This run uses the ASAP7 PDK with modified .lib files. The gates' delay, capacitance and power values were changed, so the results differ from those of the original ASAP7. The other PDK files (.lef, .gds, wire RC) are unchanged.

### config.mk
export PLATFORM = asap7
export DESIGN_NAME = sc_statemachine_gamectrl
export DESIGN_NICKNAME = d
export VERILOG_FILES = /design/src/rtl/sc_gamectrl_pkg.sv /design/src/rtl/sc_counter_transition.sv /design/src/rtl/sc_statemachine_gamectrl.sv
export SDC_FILE = /design/constraint.sdc
export NUM_CORES = 1
export LEC_CHECK = 0
export BUFFER_PORTS_ARGS = -buffer_cell BUFx2_ASAP7_75t_R
export CAP_MARGIN = 40
export CORE_UTILIZATION = 51
export CORNER = WC
export CTS_CLUSTER_SIZE = 25
export DETAILED_ROUTE_END_ITERATION = 10
export GPL_ROUTABILITY_DRIVEN = 0
export PLACE_DENSITY = 0.68
export SLEW_MARGIN = 20
export SYNTH_ARGS = -nofsm -noshare
export SYNTH_HDL_FRONTEND = slang
export SYNTH_HIERARCHICAL = 1
export SYNTH_MINIMUM_KEEP_SIZE = 0
export SYNTH_SLANG_ARGS = --single-unit
export WC_NLDM_LIB_FILES = /design/modified/asap7sc7p5t_AO_RVT_SS_nldm_211120.lib /design/modified/asap7sc7p5t_INVBUF_RVT_SS_nldm_220122.lib /design/modified/asap7sc7p5t_OA_RVT_SS_nldm_211120.lib /design/modified/asap7sc7p5t_SIMPLE_RVT_SS_nldm_211120.lib /design/modified/asap7sc7p5t_SEQ_RVT_SS_nldm_220123.lib
### constraint.sdc
# times in ps, capacitances in fF
create_clock -name SC_STATEMACHINEGAMECTRL_CLOCK_50 -period 1330 [get_ports SC_STATEMACHINEGAMECTRL_CLOCK_50]
set_input_delay 266 -clock SC_STATEMACHINEGAMECTRL_CLOCK_50 [delete_from_list [all_inputs] [get_ports SC_STATEMACHINEGAMECTRL_CLOCK_50]]
set_output_delay 266 -clock SC_STATEMACHINEGAMECTRL_CLOCK_50 [all_outputs]
set_load 3 [all_outputs]
### src/rtl/sc_gamectrl_pkg.sv
// Shared definitions for the Frogger game controller: state encoding and debug bus width.
package sc_gamectrl_pkg;

  localparam int STATE_W = 4;

  typedef enum logic [STATE_W-1:0] {
    ST_IDLE      = 4'd0,
    ST_START     = 4'd1,
    ST_PLAY      = 4'd2,
    ST_LOSELIFE  = 4'd3,
    ST_HOUSE     = 4'd4,
    ST_NEXTLEVEL = 4'd5,
    ST_WAIT      = 4'd6,
    ST_LOSEGAME  = 4'd7,
    ST_WINGAME   = 4'd8
  } state_e;

endpackage

### src/rtl/sc_counter_transition.sv
// Loadable down-counter with a zero flag; times the post-death and level-change freeze.
module sc_counter_transition #(
  parameter int WIDTH = 8
) (
  input  logic             i_clock,
  input  logic             i_resetN,
  input  logic             i_load,
  input  logic [WIDTH-1:0] i_loadValue,
  input  logic             i_dec,
  output logic             o_zero
);

  logic [WIDTH-1:0] r_count;

  // Load has priority over decrement; the count parks at zero instead of wrapping.
  always_ff @(posedge i_clock or negedge i_resetN) begin
    if (!i_resetN) begin
      r_count <= '0;
    end else if (i_load) begin
      r_count <= i_loadValue;
    end else if (i_dec && (r_count != '0)) begin
      r_count <= r_count - 1'b1;
    end
  end

  assign o_zero = (r_count == '0);

endmodule

### src/rtl/sc_statemachine_gamectrl.sv
// Frogger game controller: sequences start/play/death/house/level/win/lose and owns
// the lives, level and house-occupancy counters plus the freeze timer.
module sc_statemachine_gamectrl
  import sc_gamectrl_pkg::*;
#(
  parameter  int LIVES       = 3,
  parameter  int LEVELS      = 4,
  parameter  int HOUSES      = 4,
  parameter  int WAIT_CYCLES = 25_000_000,
  localparam int LIFE_W      = $clog2(LIVES + 1),
  localparam int LEVEL_W     = (LEVELS > 1) ? $clog2(LEVELS) : 1,
  localparam int HOUSE_W     = $clog2(HOUSES)
) (
  input  logic               SC_STATEMACHINEGAMECTRL_CLOCK_50,
  input  logic               SC_STATEMACHINEGAMECTRL_RESET_InLow,
  input  logic               SC_STATEMACHINEGAMECTRL_startButton_InLow,
  input  logic               SC_STATEMACHINEGAMECTRL_Collision_InLow,
  input  logic               SC_STATEMACHINEGAMECTRL_HouseReached_InLow,
  input  logic [HOUSE_W-1:0] SC_STATEMACHINEGAMECTRL_HouseIndex_InBUS,
  output logic [LIFE_W-1:0]  SC_STATEMACHINEGAMECTRL_Lives_OutBUS,
  output logic [LEVEL_W-1:0] SC_STATEMACHINEGAMECTRL_Level_OutBUS,
  output logic [HOUSES-1:0]  SC_STATEMACHINEGAMECTRL_Houses_OutBUS,
  output logic               SC_STATEMACHINEGAMECTRL_ClearFrog_OutLow,
  output logic               SC_STATEMACHINEGAMECTRL_LoadLevel_OutLow,
  output logic               SC_STATEMACHINEGAMECTRL_Run_OutLow,
  output logic               SC_STATEMACHINEGAMECTRL_Win_OutHigh,
  output logic               SC_STATEMACHINEGAMECTRL_Lose_OutHigh,
  output logic [STATE_W-1:0] SC_STATEMACHINEGAMECTRL_State_OutBUS
);

  localparam int                   TIMER_W     = $clog2(WAIT_CYCLES);
  localparam int                   SEL_W       = 2 ** HOUSE_W;
  localparam logic [TIMER_W-1:0]   TIMER_LOAD  = TIMER_W'(WAIT_CYCLES - 1);
  localparam logic [LIFE_W-1:0]    LIVES_INIT  = LIFE_W'(LIVES);
  localparam logic [LEVEL_W-1:0]   LEVEL_LAST  = LEVEL_W'(LEVELS - 1);
  localparam logic [HOUSES-1:0]    HOUSES_FULL = '1;

  state_e              r_state;
  state_e              w_stateNext;
  logic                r_btnPrev;
  logic [LIFE_W-1:0]   r_lives;
  logic [LEVEL_W-1:0]  r_level;
  logic [HOUSES-1:0]   r_houses;
  logic [HOUSES-1:0]   r_pendSel;
  logic [HOUSES-1:0]   w_housesNext;
  logic [SEL_W-1:0]    w_sel;
  logic                w_startEvt;
  logic                w_idxValid;
  logic                w_doubleFill;
  logic                w_timerLoad;
  logic                w_timerDec;
  logic                w_timerZero;

  assign w_startEvt   = !SC_STATEMACHINEGAMECTRL_startButton_InLow && r_btnPrev;
  assign w_idxValid   = |w_sel[HOUSES-1:0];
  assign w_doubleFill = |(w_sel[HOUSES-1:0] & r_houses);
  assign w_housesNext = r_houses | r_pendSel;
  assign w_timerLoad  = (r_state != ST_WAIT) && (w_stateNext == ST_WAIT);
  assign w_timerDec   = (r_state == ST_WAIT);

  // One-hot decode of the house index; an out-of-range index decodes outside the bitmap.
  always_comb begin
    w_sel = '0;
    w_sel[SC_STATEMACHINEGAMECTRL_HouseIndex_InBUS] = 1'b1;
  end

  sc_counter_transition #(
    .WIDTH(TIMER_W)
  ) u_freezeTimer (
    .i_clock    (SC_STATEMACHINEGAMECTRL_CLOCK_50),
    .i_resetN   (SC_STATEMACHINEGAMECTRL_RESET_InLow),
    .i_load     (w_timerLoad),
    .i_loadValue(TIMER_LOAD),
    .i_dec      (w_timerDec),
    .o_zero     (w_timerZero)
  );

  // State register.
  always_ff @(posedge SC_STATEMACHINEGAMECTRL_CLOCK_50 or negedge SC_STATEMACHINEGAMECTRL_RESET_InLow) begin
    if (!SC_STATEMACHINEGAMECTRL_RESET_InLow) begin
      r_state <= ST_IDLE;
    end else begin
      r_state <= w_stateNext;
    end
  end

  // Next-state selection with collision taking priority over any house strobe.
  always_comb begin
    w_stateNext = r_state;
    case (r_state)
      ST_IDLE, ST_LOSEGAME, ST_WINGAME: begin
        if (w_startEvt) w_stateNext = ST_START;
      end
      ST_START: w_stateNext = ST_PLAY;
      ST_PLAY: begin
        if (!SC_STATEMACHINEGAMECTRL_Collision_InLow) begin
          w_stateNext = ST_LOSELIFE;
        end else if (!SC_STATEMACHINEGAMECTRL_HouseReached_InLow) begin
          if (!w_idxValid || w_doubleFill) w_stateNext = ST_LOSELIFE;
          else                             w_stateNext = ST_HOUSE;
        end
      end
      ST_LOSELIFE:  w_stateNext = (r_lives <= LIFE_W'(1)) ? ST_LOSEGAME : ST_WAIT;
      ST_HOUSE:     w_stateNext = (w_housesNext == HOUSES_FULL) ? ST_NEXTLEVEL : ST_PLAY;
      ST_NEXTLEVEL: w_stateNext = (r_level == LEVEL_LAST) ? ST_WINGAME : ST_WAIT;
      ST_WAIT: begin
        if (w_timerZero) w_stateNext = ST_PLAY;
      end
      default:      w_stateNext = ST_IDLE;
    endcase
  end

  // Moore output decode; strobes are active-low.
  always_comb begin
    SC_STATEMACHINEGAMECTRL_ClearFrog_OutLow = 1'b1;
    SC_STATEMACHINEGAMECTRL_LoadLevel_OutLow = 1'b1;
    SC_STATEMACHINEGAMECTRL_Run_OutLow       = 1'b1;
    SC_STATEMACHINEGAMECTRL_Win_OutHigh      = 1'b0;
    SC_STATEMACHINEGAMECTRL_Lose_OutHigh     = 1'b0;
    case (r_state)
      ST_START: begin
        SC_STATEMACHINEGAMECTRL_ClearFrog_OutLow = 1'b0;
        SC_STATEMACHINEGAMECTRL_LoadLevel_OutLow = 1'b0;
      end
      ST_PLAY:      SC_STATEMACHINEGAMECTRL_Run_OutLow       = 1'b0;
      ST_LOSELIFE:  SC_STATEMACHINEGAMECTRL_ClearFrog_OutLow = 1'b0;
      ST_HOUSE:     SC_STATEMACHINEGAMECTRL_ClearFrog_OutLow = 1'b0;
      ST_NEXTLEVEL: SC_STATEMACHINEGAMECTRL_LoadLevel_OutLow = (r_level == LEVEL_LAST);
      ST_LOSEGAME:  SC_STATEMACHINEGAMECTRL_Lose_OutHigh     = 1'b1;
      ST_WINGAME:   SC_STATEMACHINEGAMECTRL_Win_OutHigh      = 1'b1;
      default: ;
    endcase
  end

  // Button edge sampling and the game counters; each action state commits on its exit edge.
  always_ff @(posedge SC_STATEMACHINEGAMECTRL_CLOCK_50 or negedge SC_STATEMACHINEGAMECTRL_RESET_InLow) begin
    if (!SC_STATEMACHINEGAMECTRL_RESET_InLow) begin
      r_btnPrev <= 1'b1;
      r_lives   <= LIVES_INIT;
      r_level   <= '0;
      r_houses  <= '0;
      r_pendSel <= '0;
    end else begin
      r_btnPrev <= SC_STATEMACHINEGAMECTRL_startButton_InLow;
      case (r_state)
        ST_IDLE, ST_LOSEGAME, ST_WINGAME: begin
          if (w_startEvt) begin
            r_lives  <= LIVES_INIT;
            r_level  <= '0;
            r_houses <= '0;
          end
        end
        ST_PLAY:     r_pendSel <= w_sel[HOUSES-1:0];
        ST_LOSELIFE: begin
          if (r_lives != '0) r_lives <= r_lives - 1'b1;
        end
        ST_HOUSE:    r_houses <= w_housesNext;
        ST_NEXTLEVEL: begin
          r_houses <= '0;
          if (r_level != LEVEL_LAST) r_level <= r_level + 1'b1;
        end
        default: ;
      endcase
    end
  end

  assign SC_STATEMACHINEGAMECTRL_Lives_OutBUS  = r_lives;
  assign SC_STATEMACHINEGAMECTRL_Level_OutBUS  = r_level;
  assign SC_STATEMACHINEGAMECTRL_Houses_OutBUS = r_houses;
  assign SC_STATEMACHINEGAMECTRL_State_OutBUS  = r_state;

endmodule

### asap7_excerpts/config.mk
# Some lines of asap7/config.mk
# The design's config.mk overrides what is set with ?=.
export DONT_USE_CELLS          = *x1p*_ASAP7* *xp*_ASAP7*
export DONT_USE_CELLS          += SDF* ICG*
export MIN_ROUTING_LAYER       ?= M2
export MIN_CLK_ROUTING_LAYER   ?= M4
export MAX_ROUTING_LAYER       ?= M7
### asap7_excerpts/tech.lef
# Some lines of asap7/lef/asap7_tech_1x_201209.lef
LAYER M2
  TYPE ROUTING ;
  DIRECTION HORIZONTAL ;
  WIDTH 0.018 ;
  PITCH 0.045 0.036 ;
END M2
LAYER M3
  TYPE ROUTING ;
  DIRECTION VERTICAL ;
  PITCH 0.036 ;
  WIDTH 0.018 ;
END M3
LAYER M4
  TYPE ROUTING ;
  DIRECTION HORIZONTAL ;
  PITCH 0.048 ;
  WIDTH 0.024 ;
END M4
LAYER M5
  TYPE ROUTING ;
  DIRECTION VERTICAL ;
  PITCH 0.048 ;
  WIDTH 0.024 ;
END M5
LAYER M6
  TYPE ROUTING ;
  DIRECTION HORIZONTAL ;
  PITCH 0.064 ;
  WIDTH 0.032 ;
END M6
LAYER M7
  TYPE ROUTING ;
  DIRECTION VERTICAL ;
  PITCH 0.064 ;
  WIDTH 0.032 ;
  TYPE ROUTING ;
  DIRECTION VERTICAL ;
END M7
# Some lines of asap7/lef/asap7sc7p5t_28_R_1x_220121a.lef
SITE asap7sc7p5t
  CLASS CORE ;
  SIZE 0.054 BY 0.270 ;
END asap7sc7p5t
### asap7_excerpts/setRC.tcl
# Some lines of asap7/setRC.tcl
# kohm/um and fF/um, for estimates until the routed wires are extracted.
set_layer_rc -layer M2 -resistance 4.62311E-02 -capacitance 1.84542E-01
set_layer_rc -layer M3 -resistance 3.63251E-02 -capacitance 1.53955E-01
set_layer_rc -layer M4 -resistance 2.03083E-02 -capacitance 1.89434E-01
set_layer_rc -layer M5 -resistance 1.93005E-02 -capacitance 1.71593E-01
set_layer_rc -layer M6 -resistance 1.18619E-02 -capacitance 1.76146E-01
set_layer_rc -layer M7 -resistance 1.25311E-02 -capacitance 1.47030E-01
set_wire_rc -signal -resistance 3.23151E-02 -capacitance 1.73323E-01
set_wire_rc -clock -resistance 5.13971E-02 -capacitance 1.44549E-01
### asap7_excerpts/modified/cells.lib
/* modified .lib (not the original values) */
/* Excerpt of the modified library that the flow read. It holds, for a selection of cell families,
   the type with the most total area after synthesis of the first run. It also covers part of the
   worst setup path after layout of the first run. Some of that path's arcs have their delay table,
   with only the index points near the path's slews and loads. Of an arc's conditions, only those
   that set its delay on the path are kept. The other tables are samples, cut to their first index
   points. All files have the units and conditions of the first. Other cells, attributes and tables
   are omitted. */
/* /design/modified/asap7sc7p5t_AO_RVT_SS_nldm_211120.lib (modified) */
library (asap7sc7p5t_AO_RVT_SS_nldm_211120) {
  delay_model : table_lookup;
  capacitive_load_unit (1,ff);
  leakage_power_unit : "1pW";
  time_unit : "1ps";
  voltage_unit : "1V";
  nom_voltage : 0.63;
  lu_table_template (delay_template_7x7_x1) {
    variable_1 : input_net_transition;
    variable_2 : total_output_net_capacitance;
  }
  power_lut_template (power_template_7x7_x1) {
    variable_1 : input_transition_time;
    variable_2 : total_output_net_capacitance;
  }
  cell (AO21x1_ASAP7_75t_R) {
    area : 0.08748;
    leakage_power () {
      value : 1659.39;
    }
    pin (Y) {
      direction : output;
      function : "(A1 * A2) + (B)";
      timing () {
        related_pin : "A2";
        timing_sense : positive_unate;
        timing_type : combinational;
        cell_fall (delay_template_7x7_x1) {
          index_1 ("10, 20");
          index_2 ("1.44, 2.88");
          values ( \
            "27.8633, 34.2505", \
            "30.1938, 36.5977" \
          );
        }
      }
      internal_power () {
        related_pin : "B";
        when : "(!A1 * !A2)";
        rise_power (power_template_7x7_x1) {
          index_1 ("5, 10");
          index_2 ("0.72, 1.44");
          values ( \
            "0.071008, 0.0733374", \
            "0.0689511, 0.0713706" \
          );
        }
      }
    }
    pin (A1) {
      direction : input;
      capacitance : 0.550521;
    }
    pin (A2) {
      direction : input;
      capacitance : 0.56523;
    }
    pin (B) {
      direction : input;
      capacitance : 0.566181;
    }
  }
}
/* /design/modified/asap7sc7p5t_INVBUF_RVT_SS_nldm_220122.lib (modified) */
library (asap7sc7p5t_INVBUF_RVT_SS_nldm_211120) {
  lu_table_template (delay_template_7x7_x1) {
    variable_1 : input_net_transition;
    variable_2 : total_output_net_capacitance;
  }
  cell (BUFx2_ASAP7_75t_R) {
    area : 0.0729;
    pin (Y) {
      direction : output;
      function : "A";
      timing () {
        related_pin : "A";
        timing_sense : positive_unate;
        timing_type : combinational;
        cell_fall (delay_template_7x7_x1) {
          index_1 ("5, 10, 20");
          index_2 ("2.88, 5.76, 11.52");
          values ( \
            "27.8101, 34.6037, 47.0408", \
            "29.218, 36.0213, 48.471", \
            "32.342, 39.1362, 51.6079" \
          );
        }
      }
    }
    pin (A) {
      direction : input;
      capacitance : 0.54702;
    }
  }
  cell (BUFx6f_ASAP7_75t_R) {
    area : 0.1458;
    leakage_power () {
      value : 4469.59;
    }
    pin (Y) {
      direction : output;
      function : "A";
    }
    pin (A) {
      direction : input;
      capacitance : 1.20878;
    }
  }
  cell (INVx1_ASAP7_75t_R) {
    area : 0.04374;
    leakage_power () {
      value : 523.297;
    }
    pin (Y) {
      direction : output;
      function : "!A";
      timing () {
        related_pin : "A";
        timing_sense : negative_unate;
        timing_type : combinational;
        cell_fall (delay_template_7x7_x1) {
          index_1 ("80, 160");
          index_2 ("11.52, 23.04");
          values ( \
            "65.2319, 105.306", \
            "87.4504, 128.52" \
          );
        }
      }
    }
    pin (A) {
      direction : input;
      capacitance : 0.561403;
    }
  }
}
/* /design/modified/asap7sc7p5t_OA_RVT_SS_nldm_211120.lib (modified) */
library (asap7sc7p5t_OA_RVT_SS_nldm_211120) {
  lu_table_template (delay_template_7x7_x1) {
    variable_1 : input_net_transition;
    variable_2 : total_output_net_capacitance;
  }
  cell (OA221x2_ASAP7_75t_R) {
    area : 0.23328;
    pin (Y) {
      direction : output;
      function : "(A1 * B1 * C) + (A1 * B2 * C) + (A2 * B1 * C) + (A2 * B2 * C)";
      timing () {
        related_pin : "B2";
        timing_sense : positive_unate;
        timing_type : combinational;
        when : "(A1 * !A2 * !B1 * C)";
        cell_rise (delay_template_7x7_x1) {
          index_1 ("20, 40, 80");
          index_2 ("1.44, 2.88, 5.76");
          values ( \
            "23.8401, 27.8621, 34.8581", \
            "27.1495, 31.1803, 38.2239", \
            "32.0152, 36.1801, 43.3684" \
          );
        }
      }
    }
    pin (A1) {
      direction : input;
      capacitance : 0.715022;
    }
    pin (A2) {
      direction : input;
      capacitance : 0.767801;
    }
    pin (B1) {
      direction : input;
      capacitance : 0.69873;
    }
    pin (B2) {
      direction : input;
      capacitance : 0.753972;
    }
    pin (C) {
      direction : input;
      capacitance : 0.747041;
    }
  }
  cell (OAI21x1_ASAP7_75t_R) {
    area : 0.11664;
    leakage_power () {
      value : 1871.03;
    }
    pin (Y) {
      direction : output;
      function : "(!A1 * !A2) + (!B)";
    }
    pin (A1) {
      direction : input;
      capacitance : 0.915134;
    }
    pin (A2) {
      direction : input;
      capacitance : 0.778187;
    }
    pin (B) {
      direction : input;
      capacitance : 1.03913;
    }
  }
}
/* /design/modified/asap7sc7p5t_SIMPLE_RVT_SS_nldm_211120.lib (modified) */
library (asap7sc7p5t_SIMPLE_RVT_SS_nldm_211120) {
  lu_table_template (delay_template_7x7_x1) {
    variable_1 : input_net_transition;
    variable_2 : total_output_net_capacitance;
  }
  power_lut_template (power_template_7x7_x1) {
    variable_1 : input_transition_time;
    variable_2 : total_output_net_capacitance;
  }
  cell (AND2x2_ASAP7_75t_R) {
    area : 0.08748;
    leakage_power () {
      value : 1196.98;
    }
    pin (Y) {
      direction : output;
      function : "(A * B)";
      timing () {
        related_pin : "B";
        timing_sense : positive_unate;
        timing_type : combinational;
        cell_fall (delay_template_7x7_x1) {
          index_1 ("20, 40");
          index_2 ("1.44, 2.88, 5.76");
          values ( \
            "22.9218, 26.1184, 31.5436", \
            "27.8187, 30.9567, 36.3204" \
          );
        }
      }
      internal_power () {
        related_pin : "B";
        rise_power (power_template_7x7_x1) {
          index_1 ("5, 10, 20");
          index_2 ("1.44, 2.88");
          values ( \
            "0.0958051, 0.0999796", \
            "0.0946335, 0.0985313", \
            "0.0921833, 0.0957934" \
          );
        }
      }
    }
    pin (A) {
      direction : input;
      capacitance : 0.51462;
    }
    pin (B) {
      direction : input;
      capacitance : 0.563946;
    }
  }
  cell (NAND2x1_ASAP7_75t_R) {
    area : 0.08748;
    leakage_power () {
      value : 815.92;
    }
    pin (Y) {
      direction : output;
      function : "(!A) + (!B)";
      timing () {
        related_pin : "B";
        timing_sense : negative_unate;
        timing_type : combinational;
        cell_rise (delay_template_7x7_x1) {
          index_1 ("160, 320");
          index_2 ("0.72, 1.44");
          values ( \
            "39.621, 50.9527", \
            "54.2359, 69.1015" \
          );
        }
      }
    }
    pin (A) {
      direction : input;
      capacitance : 1.05438;
    }
    pin (B) {
      direction : input;
      capacitance : 1.05387;
    }
  }
  cell (NOR2x1_ASAP7_75t_R) {
    area : 0.08748;
    leakage_power () {
      value : 1325.48;
    }
    pin (Y) {
      direction : output;
      function : "(!A * !B)";
      timing () {
        related_pin : "A";
        timing_sense : negative_unate;
        timing_type : combinational;
        cell_rise (delay_template_7x7_x1) {
          index_1 ("5, 10");
          index_2 ("0.72, 1.44, 2.88");
          values ( \
            "10.598, 14.132, 21.1231", \
            "11.8384, 15.3987, 22.4184" \
          );
        }
      }
    }
    pin (A) {
      direction : input;
      capacitance : 0.723958;
    }
    pin (B) {
      direction : input;
      capacitance : 0.735854;
    }
  }
  cell (OR3x1_ASAP7_75t_R) {
    area : 0.08748;
    leakage_power () {
      value : 636.922;
    }
    pin (Y) {
      direction : output;
      function : "(A) + (B) + (C)";
      timing () {
        related_pin : "A";
        timing_sense : positive_unate;
        timing_type : combinational;
        cell_rise (delay_template_7x7_x1) {
          index_1 ("5, 10, 20");
          index_2 ("0.72, 1.44, 2.88");
          values ( \
            "11.358, 14.2353, 19.749", \
            "12.3876, 15.2792, 20.8188", \
            "14.4411, 17.3173, 22.7939" \
          );
        }
      }
    }
    pin (A) {
      direction : input;
      capacitance : 0.494261;
    }
    pin (B) {
      direction : input;
      capacitance : 0.459813;
    }
    pin (C) {
      direction : input;
      capacitance : 0.460282;
    }
  }
  cell (TIEHIx1_ASAP7_75t_R) {
    area : 0.04374;
    leakage_power () {
      value : 0.598116;
    }
    pin (H) {
      direction : output;
      function : "1";
    }
  }
  cell (XOR2x2_ASAP7_75t_R) {
    area : 0.16038;
    leakage_power () {
      value : 1678.68;
    }
    pin (Y) {
      direction : output;
      function : "(A * !B) + (!A * B)";
      timing () {
        related_pin : "A";
        timing_sense : positive_unate;
        timing_type : combinational;
        when : "!B";
        cell_rise (delay_template_7x7_x1) {
          index_1 ("5, 10, 20");
          index_2 ("1.44, 2.88, 5.76");
          values ( \
            "19.7619, 23.4146, 29.7082", \
            "20.6333, 24.2782, 30.5673", \
            "22.1344, 25.7791, 32.0581" \
          );
        }
      }
    }
    pin (A) {
      direction : input;
      capacitance : 0.838782;
    }
    pin (B) {
      direction : input;
      capacitance : 0.892144;
    }
  }
}
/* /design/modified/asap7sc7p5t_SEQ_RVT_SS_nldm_220123.lib (modified) */
library (asap7sc7p5t_SEQ_RVT_SS_nldm_220123) {
  lu_table_template (delay_template_7x7) {
    variable_1 : input_net_transition;
    variable_2 : total_output_net_capacitance;
  }
  power_lut_template (passive_power_template_7x1) {
    variable_1 : input_transition_time;
  }
  cell (DFFASRHQNx1_ASAP7_75t_R) {
    area : 0.37908;
    leakage_power () {
      value : 2242.46;
    }
    pin (QN) {
      direction : output;
      function : "IQN";
      timing () {
        related_pin : "CLK";
        timing_sense : non_unate;
        timing_type : rising_edge;
        cell_rise (delay_template_7x7) {
          index_1 ("5, 10, 20");
          index_2 ("0.72, 1.44");
          values ( \
            "54.296, 60.1502", \
            "55.6222, 61.487", \
            "58.2994, 64.1698" \
          );
        }
      }
    }
    pin (CLK) {
      direction : input;
      capacitance : 0.403603;
      internal_power () {
        when : "(!D * !RESETN * !SETN * !QN)";
        rise_power (passive_power_template_7x1) {
          index_1 ("5, 10, 20");
          values ( \
            "0.178305, 0.176985, 0.174893" \
          );
        }
      }
    }
    pin (D) {
      direction : input;
      capacitance : 0.490864;
    }
    pin (RESETN) {
      direction : input;
      capacitance : 0.654743;
    }
    pin (SETN) {
      direction : input;
      capacitance : 0.954561;
    }
    ff (IQN,IQNN) {
      clear : "!SETN";
      clocked_on : "CLK";
      next_state : "!D";
      preset : "!RESETN";
    }
  }
}
# results with the modified .lib
The excerpt's cells in the synthesized netlist of the first run
instances and area
  cell                           number  total area (µm²)
  DFFASRHQNx1                    42      15.921
  AO21x1                         29      2.537
  AND2x2                         28      2.449
  NAND2x1                        20      1.750
  INVx1                          30      1.312
  XOR2x2                         8       1.283
  OR3x1                          13      1.137
  OAI21x1                        7       0.816
  BUFx6f                         5       0.729
  BUFx2                          8       0.583
  NOR2x1                         6       0.525
  OA221x2                        1       0.233
  TIEHIx1                        2       0.087
  types not in the excerpt (39)  111     14.624
  all cells                      310     43.988

Slew, load and delay along the final worst setup path of the first run
Extracted parasitics: loads include the wires, and delays are computed at the effective capacitance, not at the whole load.

start of the path
  kind = in2reg
  arrival at the input port = 266.0 ps

arcs
  cell      arc    edges       wire delay to the input (ps)  slew at the input (ps)  fanout  load (fF)  cell delay (ps)
  BUFx2     A->Y   fall->fall  0.0                           0.1                     6       3.45       27.7
  AND2x2    B->Y   fall->fall  0.2                           21.7                    1       0.61       21.5
  AO21x1    B->Y   fall->fall  0.0                           8.4                     1       0.43       24.5
  AO22x1    A1->Y  fall->fall  0.0                           10.6                    2       1.20       34.6
  AO21x1    A2->Y  fall->fall  0.1                           18.1                    3       2.53       34.5
  AOI211x1  A1->Y  fall->rise  0.2                           27.2                    1       0.68       19.5
  AND3x2    C->Y   rise->rise  0.1                           33.1                    30      22.65      80.1
  INVx1     A->Y   rise->fall  2.9                           122.8                   25      19.58      103.9
  NAND2x1   B->Y   fall->rise  1.9                           161.7                   1       0.92       42.9
  OA221x2   B2->Y  rise->rise  0.1                           49.6                    1       0.55       25.8

at the end point
  data arrival time = 686.6 ps
  data required time = 1,375.8 ps
  setup slack = 689.2 ps

# results with the modified .lib
==> metrics.md, run 1 <==
| Metric | Value |
|---|---|
| CP arrival | `687 ps` |
| Final HPWL DP | `536 um` |
| Critical Path Start Type | `input pin` |
| MaxCap Viol Count | `0` |
| Initial core utilization | `0.519` |
| TritonRoute pass-1 iters | `3` |
| Pin count of the biggest net entering global routing | `43` |
| Full die area | `127 sq um` |
| Synth Warn # | `33` |
| Core box area | `84.8 sq um` |
| Vias per inst | `6.47` |
| Critical Path RT | `1376 ps` |
| Clk_skew | `9.03 ps` |
| Unique masters post-synth | `52` |
| Unrepaired setup endpoints after global routing | `no` |
| Post-Place Setup Slack | `614 ps` |
| RR Startpoint | `u_freezeTimer/r_count[0]$_DFFE_PN0P_` |
| I/O Buffers | `23` |
| Routed Wire Length | `742 um` |
| Post-synthesis instance total | `310` |
| Vias in the first global route | `2768` |
| Critical path type | `in -> reg` |
| Share of power burned in registers | `0.334` |
| WHS | `56.7 ps` |
| Worst-path fanout max | `30` |
| Final std cells w/o fill | `457` |
| Antenna violation net count after detailed routing | `0` |
| DR WL/cell | `1.62 um` |
| Switching part of the total | `0.479` |
| Die Y-Extent | `11.3 um` |
| Ports | `24` |
| Crit path from | `SC_STATEMACHINEGAMECTRL_HouseIndex_InBUS[0]` |
| Post-Syn Area per Cell | `0.142 sq um` |
| Clock power frac | `0.083` |
| CTS Root Cell | `BUFx2` |
| Pint | `89.9 uW` |
| First-pass GRT wire length | `1.25 mm` |
| Most frequent cells in the layout | `TIEHIx1 (59), DFFASRHQNx1 (42), INVx1 (30)` |
| Layout cell share with drive strength beyond 1 | `0.275` |
| Final Core Density | `0.582` |
| PostCTS Resize Cnt | `0` |
| Net Sw Power | `82.9 uW` |
| Clock latency on the worst-skew pair | `71 ps` |
| Post-synth ARST share | `1.00` |
| Clk sinks | `42` |
| Setup tns final | `0 ps` |
| Max-slew violations | `0` |
| Remaining DRCs | `0` |
| Layout Nets | `395` |
| CP Capture Type | `flip-flop` |
| Cell area after synthesis | `44.0 sq um` |
| Fillers | `472` |
| Worst setup margin | `689 ps` |
| CTS H-tree depth | `2` |
| Aggregate global routing overflow | `0` |
| N_diodes | `0` |
| Outcome | `completed` |
| Relative slew slack | `0.313` |
| Row count | `34` |
| Worst Hold Class | `reg -> reg` |
| # placed instances | `447` |
| Flop2flop setup slack | `726 ps` |
| Leakage power | `0.310 uW` |
| Setup violators final | `0` |
| Period utilization | `0.482` |
| Clock transition at path regs | `51 ps` |
| Register area share after synthesis | `0.362` |
| Area contributors post-synth | `DFFASRHQNx1 (36%), AO21x1 (5.8%), AND2x2 (5.6%), NAND2x1 (4.0%), AOI211x1 (3.2%)` |
| Comb power frac | `0.584` |
| Final min period | `641 ps` |
| Worst reg-to-reg path cell count | `10` |
| Post-synth top area share | `0.362` |
| Iter 0 DRT Violations | `69` |
| # hold bufs at CTS | `0` |
| Peak supply drop | `877 uV` |
| Deepest clock path buffer count | `2` |
| PwrDens | `3510 nW/um^2` |
| Max Freq | `1560 MHz` |
| Setup bufs post-CTS | `0` |
| Via count | `2958` |
| Register bit total from synthesis | `42` |
| Layout Area Growth over Synthesis | `12.1%` |
| CTS tree | `done` |
| Final Hold Fails | `0` |
| Worst setup path end | `u_freezeTimer/r_count[13]$_DFFE_PN0P_` |
| Total CTS buffers | `5` |
| Tot GR Track Use | `0.0750` |
| Worst Tran Pin Value | `220 ps` |
| Die W | `11.3 um` |
| Commonest non-fill, non-tap cell in the layout | `TIEHIx1` |
| Synth area leader | `DFFASRHQNx1` |
| Post-synth top flop | `DFFASRHQNx1` |
| Worst reg2reg endpoint | `u_freezeTimer/r_count[6]$_DFFE_PN0P_` |
logic make-up after synthesis:
logic type / after synthesis / synth area share
XOR/XNOR: 17 / 0.0633
flip-flops: 42 / 0.362
AND/OR/NAND/NOR: 121 / 0.278
AO/OA/AOI/OAI: 74 / 0.209
other: 3 / 0.00298
buffers and inverters: 53 / 0.0849
cells in the mapped netlist, types with 2 or more instances:
master	n
NAND2x1	20
OAI21x1	7
BUFx2	8
AND3x2	2
BUFx3	3
AND4x1	12
OR3x1	13
BUFx12f	2
OR4x1	3
AND2x4	2
DFFASRHQNx1	42
AO21x1	29
AO31x2	3
XNOR2x1	3
AND4x2	2
AND5x1	3
AOI221x1	2
OA21x2	3
AO21x2	5
OAI22x1	4
AOI211x1	8
NOR2x1	6
XOR2x2	8
NAND3x1	8
INVx1	30
TIEHIx1	2
BUFx6f	5
AND2x2	28
AO22x1	2
INVx3	2
AOI21x1	2
XNOR2x2	5
AND3x1	14
INVx2	3
OR5x1	2
worst max-delay path, stage by stage:
cell	delay, ps
BUFx2	28
AND2x2	21
AO21x1	25
AO22x1	35
AO21x1	34
AOI211x1	19
AND3x2	80
INVx1	104
NAND2x1	43
OA221x2	26
worst min-delay path by stage:
stage	end	from	depth (start not counted)	slack, ps
4_1_cts	r_pendSel[2]$_DFFE_PN0P_	r_pendSel[2]$_DFFE_PN0P_	1	57
3_5_place_dp	r_pendSel[2]$_DFFE_PN0P_	r_pendSel[2]$_DFFE_PN0P_	1	58
5_1_grt	r_pendSel[2]$_DFFE_PN0P_	r_pendSel[2]$_DFFE_PN0P_	1	59
6_report	r_pendSel[2]$_DFFE_PN0P_	r_pendSel[2]$_DFFE_PN0P_	1	57
3_3_place_gp	r_pendSel[2]$_DFFE_PN0P_	r_pendSel[2]$_DFFE_PN0P_	1	58
2_1_floorplan	r_pendSel[2]$_DFFE_PN0P_	r_pendSel[2]$_DFFE_PN0P_	1	56
layout make-up:
class	count	area [sq um]	area share
multi-input cells	212	24.2	0.491
flip-flops and latches	42	15.9	0.323
tie cells	67	2.93	0.0594
well taps	68	1.98	0.0402
repair buffers	25	1.97	0.0399
inverters	35	1.63	0.0331
clock buffers	6	0.539	0.0109
clock inverters	2	0.146	0.00296
power groups by stage:
stage / combinational, uW / sequential [uW] / clock (uW)
floorplan: 97.2 / 53.4 / 0
global placement: 100 / 58.5 / 0
detailed placement: 101 / 58.6 / 0
CTS: 101 / 57.9 / 14.6
global route: 107 / 59.1 / 15.4
finish: 101 / 57.8 / 14.3
state kept, by name, indices dropped and copies added (netlist names):
| signal | count |
|---|---|
| SC_STATEMACHINEGAMECTRL_Houses_OutBUS | 4 |
| SC_STATEMACHINEGAMECTRL_Level_OutBUS | 2 |
| SC_STATEMACHINEGAMECTRL_Lives_OutBUS | 2 |
| SC_STATEMACHINEGAMECTRL_State_OutBUS | 4 |
| r_btnPrev | 1 |
| r_pendSel | 4 |
| u_freezeTimer/r_count | 25 |
stage by stage:
stage / instance area [sq um] / power [uW]
2_1_floorplan: 46.8 / 151
3_3_place_gp: 48.3 / 159
3_5_place_dp: 48.3 / 160
4_1_cts: 49.0 / 174
5_1_grt: 49.3 / 181
6_report: 49.3 / 173
per-layer routing:
metal / wire length [um] / vias to the layer above / global-route usage / part of all wire
M5: 13 / 0 / 0.0151 / 0.018
M7: 0 / - / 0 / 0
M2: 293 / 1666 / 0.170 / 0.39
M3: 384 / 118 / 0.157 / 0.52
M4: 51 / 15 / 0.0220 / 0.069
M1: - / 1159 / - / -
M6: 0 / 0 / 0 / 0
Power figures use the tool's default switching activity.
==> run 2: changes to the inputs <==
==> constraint.sdc (replaced) <==
# times in ps, capacitances in fF
create_clock -name SC_STATEMACHINEGAMECTRL_CLOCK_50 -period 655 [get_ports SC_STATEMACHINEGAMECTRL_CLOCK_50]
set_input_delay 131 -clock SC_STATEMACHINEGAMECTRL_CLOCK_50 [delete_from_list [all_inputs] [get_ports SC_STATEMACHINEGAMECTRL_CLOCK_50]]
set_output_delay 131 -clock SC_STATEMACHINEGAMECTRL_CLOCK_50 [all_outputs]
set_load 3 [all_outputs]
# results with the modified .lib
==> run 2 against run 1 <==
Compared with the run above:
- sequential share of layout area is 0.27 points lower
- sequential power increased by 100%
- via count shrank 1.1%
- clock-buffer cell count rose by 1
- critical endpoint unchanged
==> metrics.md, run 2 (synthesized netlist as in run 1, its figures left out) <==
| Metric | Value |
|---|---|
| Outcome | `completed (unchanged)` |
| Final Hold Fails | `0 (unchanged)` |
| Vias per inst | `6.37 (was 6.47)` |
| Clock transition at path regs | `54 ps (was 51 ps)` |
| Clock latency on the worst-skew pair | `71 ps (about the same)` |
| Clk_skew | `8.33 ps (was 9.03 ps)` |
| Deepest clock path buffer count | `2 (unchanged)` |
| Setup tns final | `0 ps (unchanged)` |
| Remaining DRCs | `0 (unchanged)` |
| Iter 0 DRT Violations | `45 (was 69)` |
| Via count | `2926 (was 2958)` |
| Tot GR Track Use | `0.0765 (was 0.0750)` |
| Peak supply drop | `2360 uV (was 877 uV)` |
| PwrDens | `7200 nW/um^2 (was 3510 nW/um^2)` |
| Critical path, cell by cell | `AND4x1, AND3x4, AND2x4, INVx1, AO221x1, OR3x1, AND3x2, INVx1, BUFx2, NAND2x1, OA221x2 (was BUFx2, AND2x2, AO21x1, AO22x1, AO21x1, AOI211x1, AND3x2, INVx1, NAND2x1, OA221x2)` |
| Layout cell share with drive strength beyond 1 | `0.279 (was 0.275)` |
| Vias in the first global route | `2865 (was 2768)` |
| Largest register by flop count | `u_freezeTimer/r_count (unchanged)` |
| MaxCap Viol Count | `0 (unchanged)` |
| DR WL/cell | `1.63 um (was 1.62 um)` |
| Final instance area | `49.7 sq um (was 49.3 sq um)` |
| Largest register FFs | `25 (unchanged)` |
| Final HPWL DP | `544 um (was 536 um)` |
| Commonest non-fill, non-tap cell in the layout | `TIEHIx1 (unchanged)` |
| CTS H-tree depth | `2 (unchanged)` |
| Initial core utilization | `0.519 (unchanged)` |
| Final min period | `542 ps` |
| Worst Tran Pin Value | `146 ps (was 220 ps)` |
| M2 Track Usage GR | `0.170 (about the same)` |
| Setup violators final | `0 (unchanged)` |
| Worst-path fanout max | `14 (was 30)` |
| CP peak stage delay | `92 ps (was 104 ps)` |
| Most used routing layer | `M2 (unchanged)` |
| Ports | `24 (unchanged)` |
| Setup bufs post-CTS | `0 (unchanged)` |
| Pin count of the biggest net entering global routing | `43 (unchanged)` |
| Layout Area Growth over Synthesis | `13.1% (was 12.1%)` |
| WHS | `56.9 ps (was 56.7 ps)` |
| Row count | `34 (unchanged)` |
| I/O Buffers | `23 (unchanged)` |
| Critical path type | `reg -> reg (was in -> reg)` |
| Layout Nets | `397 (was 395)` |
| First-pass GRT wire length | `1.26 mm (was 1.25 mm)` |
| CP arrival | `608 ps (was 687 ps)` |
| Antenna violation net count after detailed routing | `0 (unchanged)` |
| # hold bufs at CTS | `0 (unchanged)` |
| Aggregate global routing overflow | `0 (unchanged)` |
| Die W | `11.3 um (unchanged)` |
| M4 Track Usage GR | `0.0242 (was 0.0220)` |
| Relative slew slack | `0.544 (was 0.313)` |
| PostCTS Resize Cnt | `0 (unchanged)` |
| Max Freq | `1840 MHz` |
| Period utilization | `0.828` |
| GR Util M3 | `0.161 (was 0.157)` |
| Core box area | `84.8 sq um (unchanged)` |
| Critical Path RT | `721 ps (was 1376 ps)` |
| Post-DP Area | `48.5 sq um (was 48.3 sq um)` |
| Die Y-Extent | `11.3 um (unchanged)` |
| CP Capture Type | `flip-flop (unchanged)` |
| Worst Hold Class | `reg -> reg (unchanged)` |
| Routed Wire Length | `747 um (was 742 um)` |
| Most numerous cell on the critical path | `INVx1 (was AO21x1)` |
| Unrepaired setup endpoints after global routing | `no (unchanged)` |
| N_diodes | `0 (unchanged)` |
| CTS Root Cell | `BUFx2 (unchanged)` |
| Full die area | `127 sq um (unchanged)` |
| Most frequent cells in the layout | `TIEHIx1 (59), DFFASRHQNx1 (42), INVx1 (30), BUFx2 (30), AO21x1 (29) (was TIEHIx1 (59), DFFASRHQNx1 (42), INVx1 (30))` |
| Slowest library cell on the worst path | `AND4x1 (was INVx1)` |
| Total CTS buffers | `5 (unchanged)` |
| CTS tree | `done (unchanged)` |
| Critical Path Start Type | `flip-flop (was input pin)` |
| TritonRoute pass-1 iters | `4 (was 3)` |
| Clk sinks | `42 (unchanged)` |
| Max-slew violations | `0 (unchanged)` |
| Leakage power | `0.317 uW (was 0.310 uW)` |
run 2: changes by cell type in the layout (fill, tap and decap cells not counted), sizes merged:
cell	change
INV	-1
BUF	+3
run 2: area by class of cell:
type,instances,area [sq um]
fillers,485,35.0
multi-input cells,212,24.2
flip-flops and latches,42,15.9
tie cells,67,2.93
repair buffers,27,2.20
well taps,68,1.98
inverters,35,1.63
clock buffers,7,0.773
clock inverters,1,0.0875
run 2: worst max-delay path: cells and delay by family (launching register included):
family / cells / cell delay, ps
AO/OA/AOI/OAI: 2 / 70
buffers and inverters: 3 / 131
flip-flops: 1 / 89
AND/OR/NAND/NOR: 6 / 243
run 2: worst paths after layout:
path,cells after the start,slack [ps],end,from
setup / recovery,11,113,u_freezeTimer/r_count[13]$_DFFE_PN0P_,u_freezeTimer/r_count[0]$_DFFE_PN0P_
min in group asynchronous,1,66,u_freezeTimer/r_count[5]$_DFFE_PN0P_,SC_STATEMACHINEGAMECTRL_RESET_InLow
max in group asynchronous,3,470,u_freezeTimer/r_count[15]$_DFFE_PN0P_,SC_STATEMACHINEGAMECTRL_RESET_InLow
setup reg to reg,11,113,u_freezeTimer/r_count[13]$_DFFE_PN0P_,u_freezeTimer/r_count[0]$_DFFE_PN0P_
hold / removal,1,57,r_pendSel[2]$_DFFE_PN0P_,r_pendSel[2]$_DFFE_PN0P_
hold reg to reg,1,57,r_pendSel[2]$_DFFE_PN0P_,r_pendSel[2]$_DFFE_PN0P_
run 2: per-stage QoR:
stage                     worst slack (ps)  instances  utilization  power, uW
final                                  113        459        0.587        358
after global routing                  90.9        459        0.587        375
after CTS                              111        457        0.582        360
after detailed placement               117        449        0.572        326
after global placement                 127        449        0.572        324
after floorplan                        175        374            -        305
run 2: power by group:
group	switching [uW]	internal, uW
Clock	19.7	13.7
Combinational	113	93.5
Sequential	36.6	81.1
run 2: routing by layer:
layer  vias to the layer above  part of all wire  wire length, um
M5                           0             0.019               14
M7                           -                 0                0
M3                         128              0.52              387
M2                        1618              0.39              288
M4                          15             0.075               56
M6                           0                 0                0
M1                        1165                 -                -
==> run 3: changes to the inputs <==
--- a/config.mk
+++ b/config.mk
@@ -5,6 +5,7 @@
 export SDC_FILE = /design/constraint.sdc
 export NUM_CORES = 1
 export LEC_CHECK = 0
+export ABC_AREA = 1
 export BUFFER_PORTS_ARGS = -buffer_cell BUFx2_ASAP7_75t_R
 export CAP_MARGIN = 40
 export CORE_UTILIZATION = 51
@@ -12,7 +13,7 @@
 export CTS_CLUSTER_SIZE = 25
 export DETAILED_ROUTE_END_ITERATION = 10
 export GPL_ROUTABILITY_DRIVEN = 0
-export PLACE_DENSITY = 0.68
+export PLACE_DENSITY = 0.7
 export SLEW_MARGIN = 20
 export SYNTH_ARGS = -nofsm -noshare
 export SYNTH_HDL_FRONTEND = slang
==> constraint.sdc (replaced) <==
# times in ps, capacitances in fF
create_clock -name SC_STATEMACHINEGAMECTRL_CLOCK_50 -period 450 [get_ports SC_STATEMACHINEGAMECTRL_CLOCK_50]
set_input_delay 90 -clock SC_STATEMACHINEGAMECTRL_CLOCK_50 [delete_from_list [all_inputs] [get_ports SC_STATEMACHINEGAMECTRL_CLOCK_50]]
set_output_delay 90 -clock SC_STATEMACHINEGAMECTRL_CLOCK_50 [all_outputs]
set_load 3 [all_outputs]
# results with the modified .lib
==> run 3 against run 2 <==
Compared with the run above:
- via count rose by 23%
- critical path depth is 6 higher
- sequential power rose by 30%
- critical path type unchanged
- combinational power increased by 130%
- register-to-register slack got worse by 97 ps
- non-clock buffer count up 26
- global-route usage grew 0.38 points
- worst setup slack lost 97 ps
- highest routed layer unchanged
- cell count increased by 27%
- final area grew 18%
==> metrics.md, run 3 <==
| Metric | Value |
|---|---|
| Outcome | `completed (unchanged)` |
| Area contributors post-synth | `DFFASRHQNx1 (31%), OAI21x1 (11%), NAND2x1 (7.5%), NOR2x1 (7.4%), INVx1 (3.8%) (was DFFASRHQNx1 (36%), AO21x1 (5.8%), AND2x2 (5.6%), NAND2x1 (4.0%), AOI211x1 (3.2%))` |
| Total CTS buffers | `5 (unchanged)` |
| Via count | `3594 (was 2926)` |
| Full die area | `144 sq um (was 127 sq um)` |
| Routed Wire Length | `916 um (was 747 um)` |
| Layout cell share with drive strength beyond 1 | `0.280 (was 0.279)` |
| Cell area after synthesis | `51.2 sq um (was 44.0 sq um)` |
| Layout Nets | `517 (was 397)` |
| Max-slew violations | `0 (unchanged)` |
| Worst setup margin | `15.8 ps (was 113 ps)` |
| Row count | `36 (was 34)` |
| CTS H-tree depth | `2 (unchanged)` |
| Unique masters post-synth | `34 (was 52)` |
| Register bit total from synthesis | `42 (unchanged)` |
| Commonest non-fill, non-tap cell in the layout | `TIEHIx1 (unchanged)` |
| Relative slew slack | `0.323 (was 0.544)` |
| Final Core Density | `0.603 (was 0.587)` |
| M2 WL | `392 um (was 288 um)` |
| Iter 0 DRT Violations | `66 (was 45)` |
| Critical path type | `reg -> reg (unchanged)` |
| Hold EP | `r_btnPrev$_DFF_PN1_ (was r_pendSel[2]$_DFFE_PN0P_)` |
| Top cells by count, synth | `OAI21x1 (48), INVx1 (45), NAND2x1 (44), NOR2x1 (43), DFFASRHQNx1 (42) (was DFFASRHQNx1 (42), INVx1 (30), AO21x1 (29), AND2x2 (28), NAND2x1 (20))` |
| Pin count of the biggest net entering global routing | `38 (was 43)` |
| Post-synth top area share | `0.311 (was 0.362)` |
| Post-synth top flop | `DFFASRHQNx1 (unchanged)` |
| Clock latency on the worst-skew pair | `71 ps (about the same)` |
| WHS | `21.8 ps (was 56.9 ps)` |
| Setup tns final | `0 ps (unchanged)` |
| Clk_skew | `8.31 ps (was 8.33 ps)` |
| PwrDens | `11500 nW/um^2 (was 7200 nW/um^2)` |
| TritonRoute pass-1 iters | `2 (was 4)` |
| CP arrival | `482 ps (was 608 ps)` |
| Worst Hold Launch | `SC_STATEMACHINEGAMECTRL_startButton_InLow (was r_pendSel[2]$_DFFE_PN0P_)` |
| Max Freq | `2300 MHz (was 1840 MHz)` |
| Final Hold Fails | `0 (unchanged)` |
| Worst-path fanout max | `7 (was 14)` |
| CTS Root Cell | `BUFx2 (unchanged)` |
| Largest register FFs | `25 (unchanged)` |
| Worst Tran Pin Value | `217 ps (was 146 ps)` |
| Critical Path Start Type | `flip-flop (unchanged)` |
| N_diodes | `0 (unchanged)` |
| Clk sinks | `42 (unchanged)` |
| Ports | `24 (unchanged)` |
| Final HPWL DP | `712 um (was 544 um)` |
| Tot GR Track Use | `0.0803 (was 0.0765)` |
| Initial core utilization | `0.527 (was 0.519)` |
| Worst reg-to-reg path cell count | `17 (was 11)` |
| Flop2flop setup slack | `16 ps (was 113 ps)` |
| Post-Place Setup Slack | `10.0 ps (was 117 ps)` |
| MaxCap Viol Count | `0 (unchanged)` |
| Peak supply drop | `4380 uV (was 2360 uV)` |
| Synth Warn # | `33 (unchanged)` |
| Antenna violation net count after detailed routing | `0 (unchanged)` |
| Largest register by flop count | `u_freezeTimer/r_count (unchanged)` |
| Worst reg2reg endpoint | `u_freezeTimer/r_count[14]$_DFFE_PN0P_ (was u_freezeTimer/r_count[13]$_DFFE_PN0P_)` |
| Vias in the first global route | `3417 (was 2865)` |
| Leakage power | `0.441 uW (was 0.317 uW)` |
| Most frequent cells in the layout | `TIEHIx1 (59), BUFx2 (54), OAI21x1 (48) (was TIEHIx1 (59), DFFASRHQNx1 (42), INVx1 (30), BUFx2 (30), AO21x1 (29))` |
| I/O Buffers | `23 (unchanged)` |
| Period utilization | `0.965 (was 0.828)` |
| RR Startpoint | `u_freezeTimer/r_count[11]$_DFFE_PN0P_ (was u_freezeTimer/r_count[0]$_DFFE_PN0P_)` |
| Core box area | `97.1 sq um (was 84.8 sq um)` |
| M4 routed WL | `48 um (was 56 um)` |
| DR WL/cell | `1.57 um (was 1.63 um)` |
| Clock transition at path regs | `54 ps (about the same)` |
| Cell with the most instances after synthesis | `OAI21x1 (was DFFASRHQNx1)` |
| Critical Path RT | `498 ps (was 721 ps)` |
| Die Y-Extent | `12.0 um (was 11.3 um)` |
| Unrepaired setup endpoints after global routing | `no (unchanged)` |
| Layout Area Growth over Synthesis | `14.5% (was 13.1%)` |
| Post-Syn Area per Cell | `0.127 sq um (was 0.142 sq um)` |
| CP Capture Type | `flip-flop (unchanged)` |
| Aggregate global routing overflow | `0 (unchanged)` |
| Hold path depth | `1 (unchanged)` |
| Setup violators final | `0 (unchanged)` |
| Worst Hold Class | `in -> reg (was reg -> reg)` |
| Post-synthesis instance total | `404 (was 310)` |
| Vias per inst | `6.16 (was 6.37)` |
| Remaining DRCs | `0 (unchanged)` |
| Final min period | `434 ps (was 542 ps)` |
| Deepest clock path buffer count | `2 (unchanged)` |
| Synth area leader | `DFFASRHQNx1 (unchanged)` |
| CTS tree | `done (unchanged)` |
| Post-synth ARST share | `1.00 (unchanged)` |
| M3 wire length | `456 um (was 387 um)` |
| Die W | `12.0 um (was 11.3 um)` |
| First-pass GRT wire length | `1.56 mm (was 1.26 mm)` |
| Register area share after synthesis | `0.311 (was 0.362)` |
run 3: cell types whose count changed after synthesis, moves of 11 or more:
cell and delta:
OR2x2 +17, AO21x1 -11, NAND2x1 +24, INVx1 +15
OAI21x1 +41, NOR2x1 +37, AOI21x1 +11
run 3: worst max-delay path, stage by stage (launching register included):
cell and delay, ps:
DFFASRHQNx1 81, NAND2x2 23, NOR2x2 18, NAND2x1 21, OR2x2 26, OR3x1 29
NOR2x1 15, OAI21x1 11, NOR2x1 14, OAI21x1 14, OAI21x1 17, NOR3x2 20
INVx1 21, BUFx2 50, OAI21x1 17, OAI21x1 12, INVx1 11, OAI21x1 7
run 3: cells by family (layout without fill, tap and decap cells):
| family | count (synthesis) | after routing | share of synthesized area |
|---|---|---|---|
| other | 3 | 67 | 0.00256 |
| buffers and inverters | 70 | 113 | 0.0903 |
| xor gates and xnor gates | 14 | 14 | 0.0439 |
| DFF | 42 | 42 | 0.311 |
| AOI/OAI and AO/OA | 97 | 97 | 0.213 |
| and+or+nand+nor | 178 | 178 | 0.340 |
run 3: worst max path at each step:
stage,start,to
2_1_floorplan,u_freezeTimer/r_count[1]$_DFFE_PN0P_,u_freezeTimer/r_count[6]$_DFFE_PN0P_
3_3_place_gp,u_freezeTimer/r_count[11]$_DFFE_PN0P_,u_freezeTimer/r_count[23]$_DFFE_PN0P_
3_5_place_dp,u_freezeTimer/r_count[12]$_DFFE_PN0P_,u_freezeTimer/r_count[2]$_DFFE_PN0P_
4_1_cts,u_freezeTimer/r_count[11]$_DFFE_PN0P_,u_freezeTimer/r_count[17]$_DFFE_PN0P_
5_1_grt,SC_STATEMACHINEGAMECTRL_State_OutBUS[3]$_DFF_PN0_,SC_STATEMACHINEGAMECTRL_LoadLevel_OutLow
6_report,u_freezeTimer/r_count[11]$_DFFE_PN0P_,u_freezeTimer/r_count[14]$_DFFE_PN0P_
run 3: through the flow:
stage | instances | total power [uW] | cell area (sq um)
2_1_floorplan | 468 | 596 | 54.0
3_3_place_gp | 566 | 617 | 57.2
3_5_place_dp | 566 | 625 | 57.2
4_1_cts | 576 | 669 | 58.0
5_1_grt | 583 | 707 | 58.6
6_report | 583 | 674 | 58.6
run 3: timing repair:
item / 4_1_cts / 5_1_grt
pin swaps: 0 / 1
endpoints found under the setup margin: 2 / 19
setup buffers: 1 / 7
gates cloned: 1 / 0
gates resized for setup: 0 / 4
hold buffers: 0 / 0
hold endpoints to repair: 0 / 0
run 3: per-layer routing:
metal / share of wire / track usage / up-vias
M3: 0.50 / 0.164 / 125
M4: 0.052 / 0.0166 / 25
M1: - / - / 1436
M7: 0 / 0 / -
M2: 0.43 / 0.195 / 2008
M5: 0.021 / 0.0137 / 0
M6: 0 / 0 / 0
run 3: power by group:
part           internal [uW]  switching (uW)
Combinational            195             285
Sequential               112            41.3
Clock                   10.5            28.4
run 3: cell type report:
class / instances / area (sq um)
Timing Repair Buffer: 53 / 4.05
Multi-Input combinational cell: 289 / 30.6
Clock buffer: 6 / 0.437
Inverter: 52 / 2.43
Fill cell: 574 / 38.5
Clock inverter: 2 / 0.160
Sequential cell: 42 / 15.9
Tie cell: 67 / 2.93
Tap cell: 72 / 2.10
